### config.mk
export PLATFORM = asap7
export DESIGN_NAME = muldiv_unit
export DESIGN_NICKNAME = d
export VERILOG_FILES = /design/src/rtl/muldiv_pkg.sv /design/src/rtl/muldiv_unit_cond_neg.sv /design/src/rtl/muldiv_unit.sv
export SDC_FILE = /design/constraint.sdc
export NUM_CORES = 1
export LEC_CHECK = 0
export BUFFER_PORTS_ARGS = -buffer_cell BUFx4_ASAP7_75t_R
export CORE_AREA = 1 1 22.1 22.3
export CORNER = BC
export CTS_CLUSTER_SIZE = 25
export DETAILED_ROUTE_END_ITERATION = 10
export DIE_AREA = 0 0 23.1 23.3
export PLACE_DENSITY = 0.87
export SLEW_MARGIN = 30
export SYNTH_ARGS = -nofsm -noshare
export SYNTH_HDL_FRONTEND = slang
export SYNTH_SLANG_ARGS = --single-unit
### constraint.sdc
# times in ps, capacitances in fF
create_clock -name clk1 -period 700 [get_ports clk1]
set_clock_uncertainty 5 [all_clocks]
set_input_delay 70 -clock clk1 [delete_from_list [all_inputs] [get_ports clk1]]
set_output_delay 70 -clock clk1 [all_outputs]
set_load 5 [all_outputs]
### src/rtl/muldiv_pkg.sv
// Shared definitions for the HI/LO multiply/divide unit.
// Op codes, FSM states and iteration count.
package muldiv_pkg;

    localparam int ITER = 32;

    typedef enum logic [1:0] {
        OP_MULT  = 2'b00,
        OP_MULTU = 2'b01,
        OP_DIV   = 2'b10,
        OP_DIVU  = 2'b11
    } op_e;

    typedef enum logic [1:0] {
        S_IDLE = 2'b00,
        S_CALC = 2'b01,
        S_FIX  = 2'b10
    } state_e;

endpackage

### src/rtl/muldiv_unit_cond_neg.sv
// Conditional two's-complement negate.
// Used for operand magnitudes and result sign fix.
module cond_neg #(
    parameter int WIDTH = 32
) (
    input  logic             i_neg,
    input  logic [WIDTH-1:0] i_a,
    output logic [WIDTH-1:0] o_y
);

    // Negate when requested, pass through otherwise
    always_comb begin
        o_y = i_neg ? (~i_a + 1'b1) : i_a;
    end

endmodule

### src/rtl/muldiv_unit.sv
// Iterative HI/LO multiply/divide unit.
// Radix-2 shift-add multiply, restoring divide.
module muldiv_unit
    import muldiv_pkg::*;
#(
    parameter int WIDTH = ITER
) (
    input  logic             clk1,
    input  logic             reset,
    input  logic             start,
    input  logic [1:0]       op,
    input  logic [WIDTH-1:0] a,
    input  logic [WIDTH-1:0] b,
    input  logic             flush,
    input  logic             hi_we,
    input  logic             lo_we,
    input  logic [WIDTH-1:0] wdata,
    output logic             busy,
    output logic             done,
    output logic [WIDTH-1:0] hi,
    output logic [WIDTH-1:0] lo
);

    localparam int CW = $clog2(WIDTH) + 1;
    localparam logic [CW-1:0] LAST = CW'(WIDTH - 1);

    state_e r_state;
    state_e w_next;

    logic [2*WIDTH-1:0] r_acc;
    logic [WIDTH-1:0]   r_m;
    logic [CW-1:0]      r_cnt;
    logic               r_is_div;
    logic               r_sa;
    logic               r_sb;
    logic               r_dz;
    logic               r_done;
    logic [WIDTH-1:0]   r_hi;
    logic [WIDTH-1:0]   r_lo;

    logic               w_signed;
    logic               w_sa;
    logic               w_sb;
    logic [WIDTH-1:0]   w_mag_a;
    logic [WIDTH-1:0]   w_mag_b;
    logic               w_start;
    logic               w_fix_wr;

    logic [WIDTH:0]     w_mul_sum;
    logic [2*WIDTH-1:0] w_mul_next;
    logic [WIDTH:0]     w_rem_sh;
    logic [WIDTH:0]     w_trial;
    logic               w_qbit;
    logic [2*WIDTH-1:0] w_div_next;

    logic [WIDTH-1:0]   w_quo_fix;
    logic [WIDTH-1:0]   w_rem_fix;
    logic [2*WIDTH-1:0] w_prod_fix;

    assign w_signed = ~op[0];
    assign w_sa     = w_signed & a[WIDTH-1];
    assign w_sb     = w_signed & b[WIDTH-1];

    cond_neg #(.WIDTH(WIDTH)) u_mag_a (
        .i_neg (w_sa),
        .i_a   (a),
        .o_y   (w_mag_a)
    );

    cond_neg #(.WIDTH(WIDTH)) u_mag_b (
        .i_neg (w_sb),
        .i_a   (b),
        .o_y   (w_mag_b)
    );

    cond_neg #(.WIDTH(WIDTH)) u_quo_fix (
        .i_neg (r_sa ^ r_sb),
        .i_a   (r_acc[WIDTH-1:0]),
        .o_y   (w_quo_fix)
    );

    cond_neg #(.WIDTH(WIDTH)) u_rem_fix (
        .i_neg (r_sa),
        .i_a   (r_acc[2*WIDTH-1:WIDTH]),
        .o_y   (w_rem_fix)
    );

    cond_neg #(.WIDTH(2*WIDTH)) u_prod_fix (
        .i_neg (r_sa ^ r_sb),
        .i_a   (r_acc),
        .o_y   (w_prod_fix)
    );

    assign w_start  = (r_state == S_IDLE) && start && !flush;
    assign w_fix_wr = (r_state == S_FIX) && !flush;

    // One radix-2 step of multiply and of divide
    always_comb begin
        w_mul_sum  = {1'b0, r_acc[2*WIDTH-1:WIDTH]}
                   + (r_acc[0] ? {1'b0, r_m} : {(WIDTH+1){1'b0}});
        w_mul_next = {w_mul_sum, r_acc[WIDTH-1:1]};
        w_rem_sh   = r_acc[2*WIDTH-1:WIDTH-1];
        w_trial    = w_rem_sh - {1'b0, r_m};
        w_qbit     = ~w_trial[WIDTH];
        w_div_next = {(w_qbit ? w_trial[WIDTH-1:0] : w_rem_sh[WIDTH-1:0]),
                      r_acc[WIDTH-2:0], w_qbit};
    end

    // State register
    always_ff @(posedge clk1) begin
        if (reset) begin
            r_state <= S_IDLE;
        end else begin
            r_state <= w_next;
        end
    end

    // Next-state decode; flush aborts CALC and FIX
    always_comb begin
        w_next = r_state;
        case (r_state)
            S_IDLE: begin
                if (start && !flush) begin
                    w_next = S_CALC;
                end
            end
            S_CALC: begin
                if (flush) begin
                    w_next = S_IDLE;
                end else if (r_cnt == LAST) begin
                    w_next = S_FIX;
                end
            end
            S_FIX: begin
                w_next = S_IDLE;
            end
            default: begin
                w_next = S_IDLE;
            end
        endcase
    end

    // Operand latch and iterative accumulator
    always_ff @(posedge clk1) begin
        if (reset) begin
            r_acc    <= '0;
            r_m      <= '0;
            r_cnt    <= '0;
            r_is_div <= 1'b0;
            r_sa     <= 1'b0;
            r_sb     <= 1'b0;
            r_dz     <= 1'b0;
        end else if (w_start) begin
            r_is_div <= op[1];
            r_sa     <= w_sa;
            r_sb     <= w_sb;
            r_dz     <= (b == '0);
            r_cnt    <= '0;
            if (op[1]) begin
                r_m   <= w_mag_b;
                r_acc <= {{WIDTH{1'b0}}, w_mag_a};
            end else begin
                r_m   <= w_mag_a;
                r_acc <= {{WIDTH{1'b0}}, w_mag_b};
            end
        end else if (r_state == S_CALC && !flush) begin
            r_acc <= r_is_div ? w_div_next : w_mul_next;
            r_cnt <= r_cnt + 1'b1;
        end
    end

    // HI/LO: MTHI/MTLO in IDLE, result write in FIX
    always_ff @(posedge clk1) begin
        if (reset) begin
            r_hi <= '0;
            r_lo <= '0;
        end else if (r_state == S_IDLE) begin
            if (hi_we) begin
                r_hi <= wdata;
            end
            if (lo_we) begin
                r_lo <= wdata;
            end
        end else if (w_fix_wr) begin
            if (r_is_div) begin
                r_hi <= w_rem_fix;
                r_lo <= r_dz ? {WIDTH{1'b1}} : w_quo_fix;
            end else begin
                r_hi <= w_prod_fix[2*WIDTH-1:WIDTH];
                r_lo <= w_prod_fix[WIDTH-1:0];
            end
        end
    end

    // Done pulses for the one cycle after the result write
    always_ff @(posedge clk1) begin
        if (reset) begin
            r_done <= 1'b0;
        end else begin
            r_done <= w_fix_wr;
        end
    end

    assign busy = (r_state != S_IDLE);
    assign done = r_done;
    assign hi   = r_hi;
    assign lo   = r_lo;

endmodule

### asap7_excerpts/config.mk
# Some lines of asap7/config.mk
# The design's config.mk overrides what is set with ?=.
export DONT_USE_CELLS          = *x1p*_ASAP7* *xp*_ASAP7*
export DONT_USE_CELLS          += SDF* ICG*
export IO_PLACER_H             ?= M4
export IO_PLACER_V             ?= M5
export PLACE_DENSITY ?= 0.60
export MIN_ROUTING_LAYER       ?= M2
export MIN_CLK_ROUTING_LAYER   ?= M4
export MAX_ROUTING_LAYER       ?= M7
### asap7_excerpts/tech.lef
# Some lines of asap7/lef/asap7_tech_1x_201209.lef
LAYER M1
  TYPE ROUTING ;
  DIRECTION VERTICAL ;
  PITCH 0.036 ;
  WIDTH 0.018 ;
END M1
LAYER M2
  TYPE ROUTING ;
  DIRECTION HORIZONTAL ;
  WIDTH 0.018 ;
  PITCH 0.045 0.036 ;
END M2
LAYER M3
  TYPE ROUTING ;
  DIRECTION VERTICAL ;
  PITCH 0.036 ;
  WIDTH 0.018 ;
END M3
LAYER M4
  TYPE ROUTING ;
  DIRECTION HORIZONTAL ;
  PITCH 0.048 ;
  WIDTH 0.024 ;
END M4
LAYER M5
  TYPE ROUTING ;
  DIRECTION VERTICAL ;
  PITCH 0.048 ;
  WIDTH 0.024 ;
END M5
LAYER M6
  TYPE ROUTING ;
  DIRECTION HORIZONTAL ;
  PITCH 0.064 ;
  WIDTH 0.032 ;
END M6
LAYER M7
  TYPE ROUTING ;
  DIRECTION VERTICAL ;
  PITCH 0.064 ;
  WIDTH 0.032 ;
  TYPE ROUTING ;
  DIRECTION VERTICAL ;
END M7
# Some lines of asap7/lef/asap7sc7p5t_28_R_1x_220121a.lef
SITE asap7sc7p5t
  CLASS CORE ;
  SIZE 0.054 BY 0.270 ;
END asap7sc7p5t
### asap7_excerpts/setRC.tcl
# Some lines of asap7/setRC.tcl
# Resistance in kohm and capacitance in fF, per um of wire. Final timing uses extracted values instead.
set_layer_rc -layer M2 -resistance 4.62311E-02 -capacitance 1.84542E-01
set_layer_rc -layer M3 -resistance 3.63251E-02 -capacitance 1.53955E-01
set_layer_rc -layer M4 -resistance 2.03083E-02 -capacitance 1.89434E-01
set_layer_rc -layer M5 -resistance 1.93005E-02 -capacitance 1.71593E-01
set_layer_rc -layer M6 -resistance 1.18619E-02 -capacitance 1.76146E-01
set_layer_rc -layer M7 -resistance 1.25311E-02 -capacitance 1.47030E-01
set_wire_rc -signal -resistance 3.23151E-02 -capacitance 1.73323E-01
set_wire_rc -clock -resistance 5.13971E-02 -capacitance 1.44549E-01
### asap7_excerpts/cells.lib
/* Parts of the Liberty data used for synthesis and timing (excerpt, values as in the source).
   Cells: for some kinds of gate, the type with the most instances after synthesis of run 1. Some
   cells of the worst setup path after layout of run 1 are included. Delay tables are given for some
   arcs of that path, cut to the rows and columns near its slews and loads. Of an arc's conditions,
   only those that set its delay on the path are kept. All files have the units and conditions of
   the first. Other cells, attributes and tables are omitted. */
/* asap7/lib/NLDM/asap7sc7p5t_AO_RVT_FF_nldm_211120.lib.gz */
library (asap7sc7p5t_AO_RVT_FF_nldm_211120) {
  delay_model : table_lookup;
  capacitive_load_unit (1,ff);
  leakage_power_unit : "1pW";
  time_unit : "1ps";
  voltage_unit : "1V";
  nom_temperature : 0;
  nom_voltage : 0.77;
  operating_conditions (PVT_0P77V_0C) {
    process : 1;
    temperature : 0;
    voltage : 0.77;
  }
  lu_table_template (delay_template_7x7_x1) {
    variable_1 : input_net_transition;
    variable_2 : total_output_net_capacitance;
  }
  cell (AO21x1_ASAP7_75t_R) {
    area : 0.08748;
    leakage_power () {
      value : 82.0151;
    }
    pin (Y) {
      direction : output;
      function : "(A1 * A2) + (B)";
    }
    pin (A1) {
      direction : input;
      capacitance : 0.620008;
      rise_capacitance : 0.620008;
      fall_capacitance : 0.611597;
    }
    pin (A2) {
      direction : input;
      capacitance : 0.634173;
      rise_capacitance : 0.634173;
      fall_capacitance : 0.634001;
    }
    pin (B) {
      direction : input;
      capacitance : 0.634463;
      rise_capacitance : 0.626818;
      fall_capacitance : 0.634463;
    }
  }
  cell (AO221x1_ASAP7_75t_R) {
    area : 0.1458;
    pin (Y) {
      direction : output;
      function : "(A1 * A2) + (B1 * B2) + (C)";
      timing () {
        related_pin : "A2";
        timing_sense : positive_unate;
        timing_type : combinational;
        when : "(A1 * B1 * !B2 * !C)";
        cell_fall (delay_template_7x7_x1) {
          index_1 ("10, 20, 40");
          index_2 ("1.44, 2.88");
          values ( \
            "24.7101, 28.9707", \
            "26.5192, 30.7742", \
            "29.3771, 33.7197" \
          );
        }
      }
    }
    pin (A1) {
      direction : input;
      capacitance : 0.524398;
      rise_capacitance : 0.51688;
      fall_capacitance : 0.524398;
    }
    pin (A2) {
      direction : input;
      capacitance : 0.490212;
      rise_capacitance : 0.487368;
      fall_capacitance : 0.490212;
    }
    pin (B1) {
      direction : input;
      capacitance : 0.570435;
      rise_capacitance : 0.570421;
      fall_capacitance : 0.570435;
    }
    pin (B2) {
      direction : input;
      capacitance : 0.537586;
      rise_capacitance : 0.537586;
      fall_capacitance : 0.532511;
    }
    pin (C) {
      direction : input;
      capacitance : 0.534412;
      rise_capacitance : 0.526688;
      fall_capacitance : 0.534412;
    }
  }
}
/* asap7/lib/NLDM/asap7sc7p5t_INVBUF_RVT_FF_nldm_220122.lib.gz */
library (asap7sc7p5t_INVBUF_RVT_FF_nldm_211120) {
  lu_table_template (delay_template_7x7_x1) {
    variable_1 : input_net_transition;
    variable_2 : total_output_net_capacitance;
  }
  cell (BUFx2_ASAP7_75t_R) {
    area : 0.0729;
    leakage_power () {
      value : 86.9786;
    }
    pin (Y) {
      direction : output;
      function : "A";
    }
    pin (A) {
      direction : input;
      capacitance : 0.577042;
      rise_capacitance : 0.577042;
      fall_capacitance : 0.576706;
    }
  }
  cell (INVx1_ASAP7_75t_R) {
    area : 0.04374;
    pin (Y) {
      direction : output;
      function : "!A";
      timing () {
        related_pin : "A";
        timing_sense : negative_unate;
        timing_type : combinational;
        cell_fall (delay_template_7x7_x1) {
          index_1 ("40, 80, 160");
          index_2 ("2.88, 5.76, 11.52");
          values ( \
            "18.6943, 27.2499, 40.9069", \
            "24.021, 35.6269, 53.035", \
            "30.6629, 45.8437, 69.4384" \
          );
        }
      }
    }
    pin (A) {
      direction : input;
      capacitance : 0.683716;
      rise_capacitance : 0.683678;
      fall_capacitance : 0.683716;
    }
  }
}
/* asap7/lib/NLDM/asap7sc7p5t_OA_RVT_FF_nldm_211120.lib.gz */
library (asap7sc7p5t_OA_RVT_FF_nldm_211120) {
  lu_table_template (delay_template_7x7_x1) {
    variable_1 : input_net_transition;
    variable_2 : total_output_net_capacitance;
  }
  cell (OA211x2_ASAP7_75t_R) {
    area : 0.11664;
    pin (Y) {
      direction : output;
      function : "(A1 * B * C) + (A2 * B * C)";
      timing () {
        related_pin : "B";
        timing_sense : positive_unate;
        timing_type : combinational;
        when : "(A1 * A2 * C)";
        cell_fall (delay_template_7x7_x1) {
          index_1 ("40, 80");
          index_2 ("1.44, 2.88, 5.76");
          values ( \
            "37.2423, 40.0897, 44.6696", \
            "48.6831, 51.7503, 56.5542" \
          );
        }
      }
    }
    pin (A1) {
      direction : input;
      capacitance : 0.541166;
      rise_capacitance : 0.536639;
      fall_capacitance : 0.541166;
    }
    pin (A2) {
      direction : input;
      capacitance : 0.570419;
      rise_capacitance : 0.570067;
      fall_capacitance : 0.570419;
    }
    pin (B) {
      direction : input;
      capacitance : 0.437017;
      rise_capacitance : 0.437017;
      fall_capacitance : 0.430291;
    }
    pin (C) {
      direction : input;
      capacitance : 0.447261;
      rise_capacitance : 0.447261;
      fall_capacitance : 0.439142;
    }
  }
}
/* asap7/lib/NLDM/asap7sc7p5t_SIMPLE_RVT_FF_nldm_211120.lib.gz */
library (asap7sc7p5t_SIMPLE_RVT_FF_nldm_250407) {
  lu_table_template (delay_template_7x7) {
    variable_1 : input_net_transition;
    variable_2 : total_output_net_capacitance;
  }
  cell (NOR2x1_ASAP7_75t_R) {
    area : 0.08748;
    pin (Y) {
      direction : output;
      function : "(!A * !B)";
      timing () {
        related_pin : "B";
        timing_sense : negative_unate;
        timing_type : combinational;
        cell_fall (delay_template_7x7) {
          index_1 ("80, 160");
          index_2 ("5.76, 11.52, 23.04, 46.08");
          values ( \
            "37.1815, 54.4579, 82.1005, 135.469", \
            "48.4299, 71.3225, 106.142, 161.47" \
          );
        }
      }
    }
    pin (A) {
      direction : input;
      capacitance : 1.08944;
      rise_capacitance : 1.05275;
      fall_capacitance : 1.08944;
    }
    pin (B) {
      direction : input;
      capacitance : 1.10419;
      rise_capacitance : 1.10419;
      fall_capacitance : 1.10223;
    }
  }
  cell (OR3x1_ASAP7_75t_R) {
    area : 0.08748;
    pin (Y) {
      direction : output;
      function : "(A) + (B) + (C)";
      timing () {
        related_pin : "A";
        timing_sense : positive_unate;
        timing_type : combinational;
        cell_fall (delay_template_7x7) {
          index_1 ("40, 80, 160");
          index_2 ("0.72, 1.44");
          values ( \
            "26.5332, 29.1725", \
            "33.1559, 35.8486", \
            "43.2044, 46.103" \
          );
        }
      }
    }
    pin (A) {
      direction : input;
      capacitance : 0.653695;
      rise_capacitance : 0.653695;
      fall_capacitance : 0.652467;
    }
    pin (B) {
      direction : input;
      capacitance : 0.613187;
      rise_capacitance : 0.60146;
      fall_capacitance : 0.613187;
    }
    pin (C) {
      direction : input;
      capacitance : 0.646268;
      rise_capacitance : 0.633163;
      fall_capacitance : 0.646268;
    }
  }
  cell (XNOR2x2_ASAP7_75t_R) {
    area : 0.16038;
    cell_leakage_power : 154.365;
    leakage_power () {
      value : 154.365;
    }
    pin (Y) {
      direction : output;
      function : "(A * B) + (!A * !B)";
      timing () {
        related_pin : "B";
        timing_sense : non_unate;
        timing_type : combinational;
        cell_rise (delay_template_7x7) {
          index_1 ("5, 10, 20");
          index_2 ("1.44, 2.88");
          values ( \
            "20.2804, 22.5535", \
            "21.748, 24.0141", \
            "24.3823, 26.647" \
          );
        }
      }
    }
    pin (A) {
      direction : input;
      capacitance : 1.08224;
      rise_capacitance : 1.07583;
      fall_capacitance : 1.08224;
    }
    pin (B) {
      direction : input;
      capacitance : 1.01434;
      rise_capacitance : 1.01434;
      fall_capacitance : 0.918217;
    }
  }
}
/* asap7/lib/NLDM/asap7sc7p5t_SEQ_RVT_FF_nldm_220123.lib */
library (asap7sc7p5t_SEQ_RVT_FF_nldm_220123) {
  lu_table_template (delay_template_7x7) {
    variable_1 : input_net_transition;
    variable_2 : total_output_net_capacitance;
  }
  cell (DFFHQNx1_ASAP7_75t_R) {
    area : 0.2916;
    leakage_power () {
      value : 150.698;
    }
    pin (QN) {
      direction : output;
      function : "IQN";
      timing () {
        related_pin : "CLK";
        timing_sense : non_unate;
        timing_type : rising_edge;
        cell_rise (delay_template_7x7) {
          index_1 ("5, 10, 20");
          index_2 ("5.76, 11.52, 23.04");
          values ( \
            "51.6495, 67.6078, 98.0141", \
            "53.2093, 69.1807, 99.5755", \
            "55.7888, 71.7458, 102.15" \
          );
        }
      }
    }
    pin (CLK) {
      direction : input;
      capacitance : 0.52201;
      rise_capacitance : 0.517449;
      fall_capacitance : 0.52201;
    }
    pin (D) {
      direction : input;
      capacitance : 0.62135;
      rise_capacitance : 0.62135;
      fall_capacitance : 0.619256;
    }
    ff (IQN,IQNN) {
      clocked_on : "CLK";
      next_state : "!D";
    }
  }
}
Cells and area after synthesis of run 1, for the excerpt's cell types --
Cells by type:
- AO21x1 | count 295, area 25.807 µm²
- XNOR2x2 | count 217, area 34.802 µm²
- BUFx2 | count 187, area 13.632 µm²
- DFFHQNx1 | count 173, area 50.447 µm²
- INVx1 | count 166, area 7.261 µm²
- OA211x2 | count 117, area 13.647 µm²
- NOR2x1 | count 87, area 7.611 µm²
- OR3x1 | count 82, area 7.173 µm²
- AO221x1 | count 39, area 5.686 µm²
- other types (36) | count 995, area 111.275 µm²
- total | count 2358, area 277.341 µm²

Slew, load and delay along the final worst setup path of run 1 --
Extracted parasitics: loads include the wires, and delays are computed at the effective capacitance, not at the whole load.
Start of the path: path kind register to register, clock arrival at the launching flip-flop 68.3 ps
Arcs:
- DFFHQNx1 | pins CLK -> QN, transitions rise -> rise, wire delay to the input 0.0 ps, input slew 15.7 ps, fanout 16, load capacitance 15.64 fF, arc delay 80.8 ps, arrival at the output 149.1 ps
- INVx1 | pins A -> Y, transitions rise -> fall, wire delay to the input 0.9 ps, input slew 102.6 ps, fanout 7, load capacitance 7.23 fF, arc delay 43.2 ps, arrival at the output 193.2 ps
- OA211x2 | pins B -> Y, transitions fall -> fall, wire delay to the input 0.3 ps, input slew 58.7 ps, fanout 1, load capacitance 0.71 fF, arc delay 41.1 ps, arrival at the output 234.6 ps
- AO21x1 | pins B -> Y, transitions fall -> fall, wire delay to the input 0.1 ps, input slew 11.4 ps, fanout 2, load capacitance 1.48 fF, arc delay 18.6 ps, arrival at the output 253.3 ps
- AO21x1 | pins B -> Y, transitions fall -> fall, wire delay to the input 0.1 ps, input slew 12.1 ps, fanout 2, load capacitance 1.51 fF, arc delay 18.8 ps, arrival at the output 272.2 ps
- AO221x1 | pins A2 -> Y, transitions fall -> fall, wire delay to the input 0.2 ps, input slew 11.1 ps, fanout 2, load capacitance 2.58 fF, arc delay 28.1 ps, arrival at the output 300.5 ps
- NOR3x1 | pins B -> Y, transitions fall -> rise, wire delay to the input 0.4 ps, input slew 18.3 ps, fanout 22, load capacitance 20.13 fF, arc delay 59.8 ps, arrival at the output 360.7 ps
- NOR2x1 | pins B -> Y, transitions rise -> fall, wire delay to the input 2.7 ps, input slew 133.0 ps, fanout 17, load capacitance 18.67 fF, arc delay 80.6 ps, arrival at the output 443.9 ps
- OR3x1 | pins A -> Y, transitions fall -> fall, wire delay to the input 11.4 ps, input slew 132.7 ps, fanout 1, load capacitance 0.99 fF, arc delay 40.8 ps, arrival at the output 496.1 ps
- XNOR2x2 | pins B -> Y, transitions fall -> rise, wire delay to the input 0.0 ps, input slew 12.3 ps, fanout 1, load capacitance 1.18 fF, arc delay 21.9 ps, arrival at the output 518.1 ps
- AO31x2 | pins A3 -> Y, transitions rise -> rise, wire delay to the input 0.1 ps, input slew 8.7 ps, fanout 1, load capacitance 0.68 fF, arc delay 15.1 ps, arrival at the output 533.2 ps
At the end point: data arrival time 533.3 ps, required time 754.1 ps, setup slack 220.9 ps

==> metrics, run 1 <==
fin worst setup slack=221 ps; Top Ports=170; pin count of the biggest net entering global routing=80; sequential-to-total area share from yosys stat=18.2%; latest clock arrival within the worst-skew pair=69 ps; adder-cell share of the synthesized area=1.52%; Via-to-Cell Ratio=9.31; routed length on M4=1.45 mm; M2 Resource Use GR=39.8%; Mapped Nets=2464; routing usage on M4=6.51%; worst setup path category=flip-flop to flip-flop; clock power share=25.5%; max-slew headroom at the worst pin=25.0%; global routing usage on M3=32.7%; # H-tree levels=4; Pleak=0.208 uW; register bit count reported by yosys=173; CP most frequent cell=AO21x1; post-synthesis simple-gate area fraction=22.8%; sequential share of power=32.6%; iteration count of the initial detailed-routing pass=4; post-detail-place hpwl=5.90 mm; ANT cells=0; ys flop type=DFFHQNx1; total CTS buffers=17; Clock Tree Buf Depth=2; PortBufs=169; Post-Place Setup Slack=235 ps; final setup vio count=0; maxcap violations=0; multi-input logic area=205 um^2; critical-path cell list=INVx1 > OA211x2 > AO21x1 > AO21x1 > AO221x1 > NOR3x1 > NOR2x1 > OR3x1 > XNOR2x2 > AO31x2; post-synthesis compound-gate area fraction=34.0%; max-slew violations=0; combinational group share of total power=41.9%; Worst Hold Slack=19.4 ps; Synth cell types=45; nets@finish=2466; DIE AREA=538 um^2; most common cell after layout, fill and taps aside=AO21x1; Hold WC Path Type=primary input to flip-flop; Die Wd=23.1 um; GR peak layer=M2; Post-DRT Antenna Nets=0; Vias=23543; Tot Pwr=1400 uW; initial core utilization=62.5%; Worst R2R Setup Slack=221 ps; Mapped Area=277 um^2; Max VDD drop=3190 uV; Sw Share=35.2%; ratio of cells with drive above 1 in the final layout=44.5%; setup bufs post-CTS=0; maximum clock rate=2.09 GHz; Post-synth ARST share=0%; Die Span Y=23.3 um; M2 WL=2.47 mm; Critical Path Sink Type=flip-flop; CTS tree=built; cell count after synthesis=2358; Sink Count=173; core box area=444 um^2; most frequent cells in the layout=AO21x1 (295), XNOR2x2 (217), AND2x2 (171), DFFHQNx1 (171), BUFx4 (170); final wirelength=7.70 mm; NetSw=492 uW; global-route wire length before repair=11.4 mm; Hold Vio Cnt, Final=0; Crit Path Max Fanout=22; M3 wire length=3.59 mm; slowest stage delay, CP=81 ps; grt ovf=0; drt initial violations=675; XOR/XNOR Fraction of Synth Area=15.6%; post-CTS resize count=0; PD cells=4790 nW/um^2; CP arrival=533 ps; period utilization=68.4%; syn_area_per_cell=0.118 um^2; Residual DRC=0; largest family of logic cells by synthesized area=compound AO/OA/AOI/OAI gates; Synth Warn #=1; drt wl/cell=3.04 um; Total Routing Usage GR=16.8%; # rows=78; number of global-route vias before repair=19860; internal power=906 uW; CTS Hold Bufs=0; slowest CP cell=DFFHQNx1; utilization after layout=65.8%; Filler cells=2211; Area growth syn-to-layout=5.19%; required time of the critical path=754 ps; Slew @ Worst Pin=240 ps; CTS clk-pin slew, worst paths=16 ps; root buf cell=BUFx4; RSZ-0062 raised after global routing=false; Placer Congestion=0.679; register area=50.5 um^2; outcome=finished clean; Setup crit start kind=flip-flop; fin crit period=479 ps; Total Negative Setup Slacks=0 ps
## worst paths after layout
check             startpoint   endpoint  cells past startpoint
hold / removal     wdata[30]     lo[30]                      3
setup / recovery   r_acc[57]  r_acc[59]                     10
hold reg to reg         r_dz       r_dz                      1
setup reg to reg   r_acc[57]  r_acc[59]                     10
## flip-flops by register name, indices dropped and copies added, names as in the netlist
register and cells:
hi 32, r_acc 64, r_dz 1, r_is_div 1
r_sa 1, done 1, lo 32, r_m 32
r_cnt 6, r_state 2, r_sb 1
## layer usage
metal,part of all wire [%],up-vias
M1,-,8344
M2,32,12424
M3,47,2529
M4,19,227
M5,2.0,15
M6,0.25,4
M7,0.18,-
## synth_stat cells, types with 8 or more instances
cell type | instances | area [um^2]
AO21x1 | 295 | 25.8
XNOR2x2 | 217 | 34.8
BUFx2 | 187 | 13.6
DFFHQNx1 | 173 | 50.4
AND2x2 | 171 | 15.0
INVx1 | 166 | 7.26
OA21x2 | 141 | 14.4
NAND2x1 | 117 | 10.2
OA211x2 | 117 | 13.6
NOR2x1 | 87 | 7.61
OR3x1 | 82 | 7.17
AND3x1 | 77 | 6.74
OR2x2 | 59 | 5.16
XOR2x2 | 51 | 8.18
AOI211x1 | 46 | 8.05
AND4x1 | 44 | 4.49
AO221x1 | 39 | 5.69
OAI21x1 | 37 | 4.32
AO32x1 | 35 | 4.08
AOI21x1 | 34 | 3.97
MAJx2 | 29 | 3.81
AO22x1 | 18 | 2.36
OA22x2 | 18 | 2.62
OAI22x1 | 16 | 2.33
AND5x1 | 14 | 1.63
OA31x2 | 11 | 2.41
BUFx3 | 9 | 0.787
OR4x1 | 9 | 0.919
OR5x1 | 9 | 1.05
NOR3x1 | 8 | 1.28
## per-stage QoR
step                instances  cell area (um^2)
global route             2529               292
floorplan                2358               277
finish                   2529               292
global placement         2496               286
detailed placement       2496               286
CTS                      2528               291
## power by group through the flow
stage	Combinational [uW]	Sequential [uW]	Clock (uW)
CTS	576	455	353
floorplan	502	437	0
global route	598	457	366
global placement	569	466	0
finish	585	456	357
detailed placement	573	466	0
## cell families after synthesis
group / after synthesis
xor gates and xnor gates: 269
adders and majority gates: 31
DFF: 173
buffers and inverters: 363
AOI/OAI and AO/OA: 830
and+or+nand+nor: 692
## worst max-delay path, delay by kind of cell, from the launching register on
family | cells | cell delay [ps]
xor+xnor | 1 | 22
flops | 1 | 81
buf+inv | 1 | 43
simple gates | 3 | 181
compound gates | 5 | 122
## final cells by class
cell class	count	share of cell area, %
clock buffers	23	1.51
clock inverters	9	0.510
flip-flops and latches	173	17.3
repair buffers	180	6.32
inverters	166	2.49
well taps	156	1.56
multi-input cells	1822	70.3
(Power assumes the default switching activity.)
==> run 2: changes to the inputs <==
ABC_AREA = 1   (was not set)
CORE_AREA = 1 1 24.7 24.9   (was 1 1 22.1 22.3)
DIE_AREA = 0 0 25.7 25.9   (was 0 0 23.1 23.3)
PLACE_DENSITY = 0.83   (was 0.87)
clock period = 440 ps   (was 700 ps; I/O delays follow)
==> run 2 against run 1 <==
Net effect:
- via count rose by 12%
- total power is 70% higher
- first-iteration DRC count fell by 18%
- largest power group unchanged
- highest routed layer is now M6
==> metrics, run 2 <==
ANT cells=0; Clock Tree Buf Depth=2; ys flop type=DFFHQNx1; Synth cell types=46; register bit count reported by yosys=173; Die Span Y=25.9 um; core box area=562 um^2; DIE AREA=666 um^2; Reg2Reg Depth=15; total CTS buffers=17; RSZ-0062 raised after global routing=false; Worst Hold Slack=4.42 ps; # H-tree levels=4; final setup vio count=0; sequential share of power=29.5%; Post-Place Setup Slack=87.2 ps; pin count of the biggest net entering global routing=60; Synth top cells by count=INVx1 (410), NAND2x1 (338), AOI21x1 (325); PortBufs=169; Post-DRT Antenna Nets=0; CTS clk-pin slew, worst paths=13 ps; dpl cells=3117; CP arrival=349 ps; Hold Vio Cnt, Final=0; final wirelength=8.98 mm; Hold WC Path Type=primary input to flip-flop; top post-synthesis cells by area=DFFHQNx1 (16%), AOI21x1 (12%), OAI21x1 (9.4%); maximum clock rate=2.51 GHz; register area=50.5 um^2; Via-to-Cell Ratio=8.35; number of global-route vias before repair=23783; fin crit period=398 ps; Residual DRC=0; Critical Path Sink Type=primary output; multi-input logic area=231 um^2; combinational group share of total power=40.3%; M3 wire length=4.39 mm; Yosys top cell by area=DFFHQNx1; Synth Warn #=1; M2 WL=2.76 mm; iteration count of the initial detailed-routing pass=4; Setup crit start kind=flip-flop; max-slew violations=0; Total Negative Setup Slacks=0 ps; Crit Path Max Fanout=56; Mapped Nets=3012; PD cells=7100 nW/um^2; fin worst setup slack=41.5 ps; sequential-to-total area share from yosys stat=16.0%; Die Wd=25.7 um; cell count after synthesis=2906; post-detail-place hpwl=7.38 mm; Filler cells=2795; root buf cell=BUFx8; Total Routing Usage GR=16.0%; syn_area_per_cell=0.109 um^2; most common cell after layout, fill and taps aside=INVx1; latest clock arrival within the worst-skew pair=66 ps; Placer Congestion=0.719; reg2reg start=r_acc[31]; # rows=88; top-count cell post-synth=INVx1; clock power share=30.2%; Vias=26381; Worst Hold Depth=3; outcome=finished clean; Max VDD drop=4470 uV; routed length on M4=1.37 mm; worst setup path category=flip-flop to primary output; internal power=1460 uW; drt initial violations=553; Post-synth ARST share=0%; Slew @ Worst Pin=181 ps; Reg2Reg Capture Point=r_acc[58]; Pleak=0.223 uW; period utilization=90.6%; hold path endpoint=done; most frequent cells in the layout=INVx1 (409), NAND2x1 (338), AOI21x1 (325); max-slew headroom at the worst pin=43.6%; Top Ports=170; Sink Count=173; max reg flops=64; Tot Pwr=2370 uW; Yosys top cell area share=16.0%; CTS tree=built; Area growth syn-to-layout=5.94%; global-route wire length before repair=13.3 mm; Sw Share=38.6%; nets@finish=3075; Mapped Area=316 um^2; Worst R2R Setup Slack=65 ps; Finished Layout Cells=3158; min-delay src=flush; drt wl/cell=2.84 um; Most flops, register=r_acc; NetSw=917 uW; setup bufs post-CTS=0; required time of the critical path=391 ps; maxcap violations=0; grt ovf=0; ratio of cells with drive above 1 in the final layout=24.7%; initial core utilization=56.2%
## run 2: cell types whose count changed in the layout (fill, tap and decap cells not counted), moves of 71 or more
cell and delta:
NOR2x1 +191, XNOR2x2 -185, AND2x2 -75, INVx1 +243, OR3x1 -71, AOI21x1 +291, XOR2x2 +81, AO21x1 -93
NAND2x1 +221, OA211x2 -109, OAI21x1 +218
## run 2: through the flow
stage	instance area [um^2]	util [%]
CTS	334	59.5
global route	334	59.5
global placement	327	58.1
finish	334	59.5
floorplan	316	-
detailed placement	327	58.1
## run 2: worst max-delay path by stage
stage	from	end	slack, ps	cells past startpoint
floorplan	r_acc[0]	r_acc[43]	143	13
global placement	r_acc[0]	hi[11]	91	13
detailed placement	r_acc[0]	hi[11]	87	13
global route	r_state[1]	busy	37	4
finish	r_state[1]	busy	42	4
CTS	r_state[1]	busy	55	4
## run 2: per-layer routing
metal | vias up | global-route usage [%] | share of wire (%)
M1 | 9665 | - | -
M2 | 13867 | 34.4 | 31
M3 | 2498 | 32.7 | 49
M4 | 345 | 5.17 | 15
M5 | 6 | 5.46 | 5.1
M6 | 0 | 0 | 0.10
M7 | - | 0 | 0
## run 2: timing repair
item                      4_1_cts  5_1_grt
hold endpoints to repair        8        0
resized for setup               0        0
hold buffers                    9        0
## run 2: layout make-up
cell class                 count  share of cell area [%]
clock buffer                  22                    1.83
clock inverter                10                   0.344
sequential                   173                    15.1
inverter                     437                    5.84
timing repair buffer         210                    6.28
tap                          176                    1.53
multi-input combinational   2130                    69.1
## run 2: kinds of logic (layout without fill, tap and decap cells)
logic type	after synthesis	in the layout	synth area share [%]
buffers and inverters	603	679	10.8
AND/OR/NAND/NOR	930	930	27.8
flip-flops	173	173	16.0
AO/OA/AOI/OAI	1030	1030	36.7
XOR/XNOR	168	168	8.55
adder cells (fa/ha/maj)	2	2	0.129
## run 2: power groups by stage
stage                     Combinational (uW)  Clock, uW  Sequential, uW
after floorplan                          803          0             691
after global routing                     981        737             701
after global placement                   931          0             715
after detailed placement                 940          0             716
after CTS                                945        715             699
final                                    956        718             700
## run 2: critical path, cell delays in order, from the launching register on
cell and delay, ps:
DFFHQNx1 57, AND2x2 21, BUFx3 59, INVx2 72, BUFx4 49
==> run 3: changes to the inputs <==
CORE_AREA = 1 1 26.3 26.5   (was 1 1 24.7 24.9)
CTS_CLUSTER_DIAMETER = 30   (was not set)
DIE_AREA = 0 0 27.3 27.5   (was 0 0 25.7 25.9)
PLACE_DENSITY = 0.75   (was 0.83)
==> run 3 against run 2 <==
Net effect:
- non-clock buffer count fell by 1
- global-route usage fell by 1.1 points
- clock power is 9.5% higher
- first-iteration DRC count decreased by 19%
- final cell count increased by 1.9%
- flip-flop and latch count is the same
- via count increased by 1.3%
- combinational power is 0.6% higher
- critical endpoint is now r_acc[48]
- largest power group unchanged
==> metrics, run 3 (synthesis results as in run 2) <==
Post-DRT Antenna Nets=0; Total Negative Setup Slacks=0 ps; Vias=26715; Total Routing Usage GR=14.8%; ratio of cells with drive above 1 in the final layout=24.7%; post-detail-place hpwl=7.74 mm; PortBufs=169; Pleak=0.224 uW; Critical Path Sink Type=flip-flop; Filler cells=3298; nets@finish=3074; drt initial violations=447; outcome=finished clean; slowest CP cell=DFFHQNx1; PD cells=7250 nW/um^2; iteration count of the initial detailed-routing pass=8; Slew @ Worst Pin=178 ps; max reg flops=64; Setup crit start kind=flip-flop; max-slew headroom at the worst pin=44.4%; Hold WC Path Type=primary input to flip-flop; Via-to-Cell Ratio=8.30; Clock Tree Buf Depth=2; Worst Hold Slack=5.17 ps; most common cell after layout, fill and taps aside=INVx1; fin area=338 um^2; CTS clk-pin slew, worst paths=14 ps; total CTS buffers=17; # H-tree levels=4; period utilization=88.5%; drt wl/cell=2.92 um; utilization after layout=52.6%; CP arrival=428 ps; Residual DRC=0; most frequent cells in the layout=INVx1 (409), NAND2x1 (338), AOI21x1 (325); M2 WL=3.05 mm; latest clock arrival within the worst-skew pair=71 ps; Hold Vio Cnt, Final=0; required time of the critical path=479 ps; CTS Hold Bufs=9; DIE AREA=751 um^2; core box area=641 um^2; Die Span Y=27.5 um; reg2reg start=r_acc[52]; global-route wire length before repair=13.7 mm; Die Wd=27.3 um; RSZ-0062 raised after global routing=false; min-delay src=wdata[17]; CTS tree=built; Top Ports=170; maximum clock rate=2.57 GHz; Most flops, register=r_acc; critical-path cell list=INVx2 > NAND2x1 > AOI21x1 > AOI21x1 > OAI21x1 > AOI21x1 > NAND3x1 > NAND2x2 > NOR2x1 > OAI21x1 > NAND2x1 > AOI21x1; grt ovf=0; M3 wire length=4.60 mm; fin crit period=389 ps; final wirelength=9.40 mm; max-slew violations=0; post-CTS resize count=0; placed cell area=328 um^2; number of global-route vias before repair=23493; slowest stage delay, CP=67 ps; Sink Count=173; Placer Congestion=0.697; Crit Path Max Fanout=32; CP most frequent cell=AOI21x1; Max VDD drop=3110 uV; routed length on M4=1.37 mm; final setup vio count=0; dpl cells=3175; Finished Layout Cells=3217; pin count of the biggest net entering global routing=59; maxcap violations=0; Area growth syn-to-layout=6.90%; setup bufs post-CTS=0; worst setup path category=flip-flop to flip-flop; ANT cells=0; root buf cell=BUFx8; # rows=94; CP startpoint=r_acc[52]; initial core utilization=49.2%
## run 3: worst paths after layout
| check | endpoint | slack [ps] | depth (start not counted) |
|---|---|---|---|
| worst max-delay path | r_acc[48] | 51 | 12 |
| worst min-delay path | hi[17] | 5 | 4 |
| worst max register to register | r_acc[48] | 51 | 12 |
| worst min register to register | r_cnt[3] | 31 | 1 |
## run 3: metrics by stage
step                power, uW  setup slack (ps)
floorplan                1490               143
global placement         1650              92.7
detailed placement       1660              88.9
CTS                      2430              81.5
global route             2490              46.2
finish                   2450              50.7
## run 3: final cells by class
type	count	area, um^2	area share, %
Inverter	437	19.5	5.79
Sequential cell	173	50.5	15.0
Clock buffer	27	7.45	2.21
Clock inverter	5	1.25	0.372
Multi-Input combinational cell	2130	231	68.5
Timing Repair Buffer	209	20.8	6.17
Tap cell	236	6.88	2.04
## run 3: critical path, delay by kind of cell, from the launching register on
kind                   cells  cell delay, ps
buffers and inverters      1              30
DFF                        1              67
AOI/OAI and AO/OA          6             100
and+or+nand+nor            5             134
## run 3: metal layers
| metal | vias to the layer above | GRT usage, % | share of wire, % |
|---|---|---|---|
| M3 | 2348 | 29.9 | 49 |
| M1 | 9663 | - | - |
| M6 | 0 | 0 | 0.021 |
| M7 | - | 0 | 0 |
| M2 | 14402 | 33.4 | 32 |
| M5 | 2 | 4.13 | 4.0 |
| M4 | 300 | 4.87 | 15 |
## run 3: report_power, final
group / internal [uW] / switching, uW
logic: 393 / 569
clock network: 496 / 289
registers: 646 / 52.8
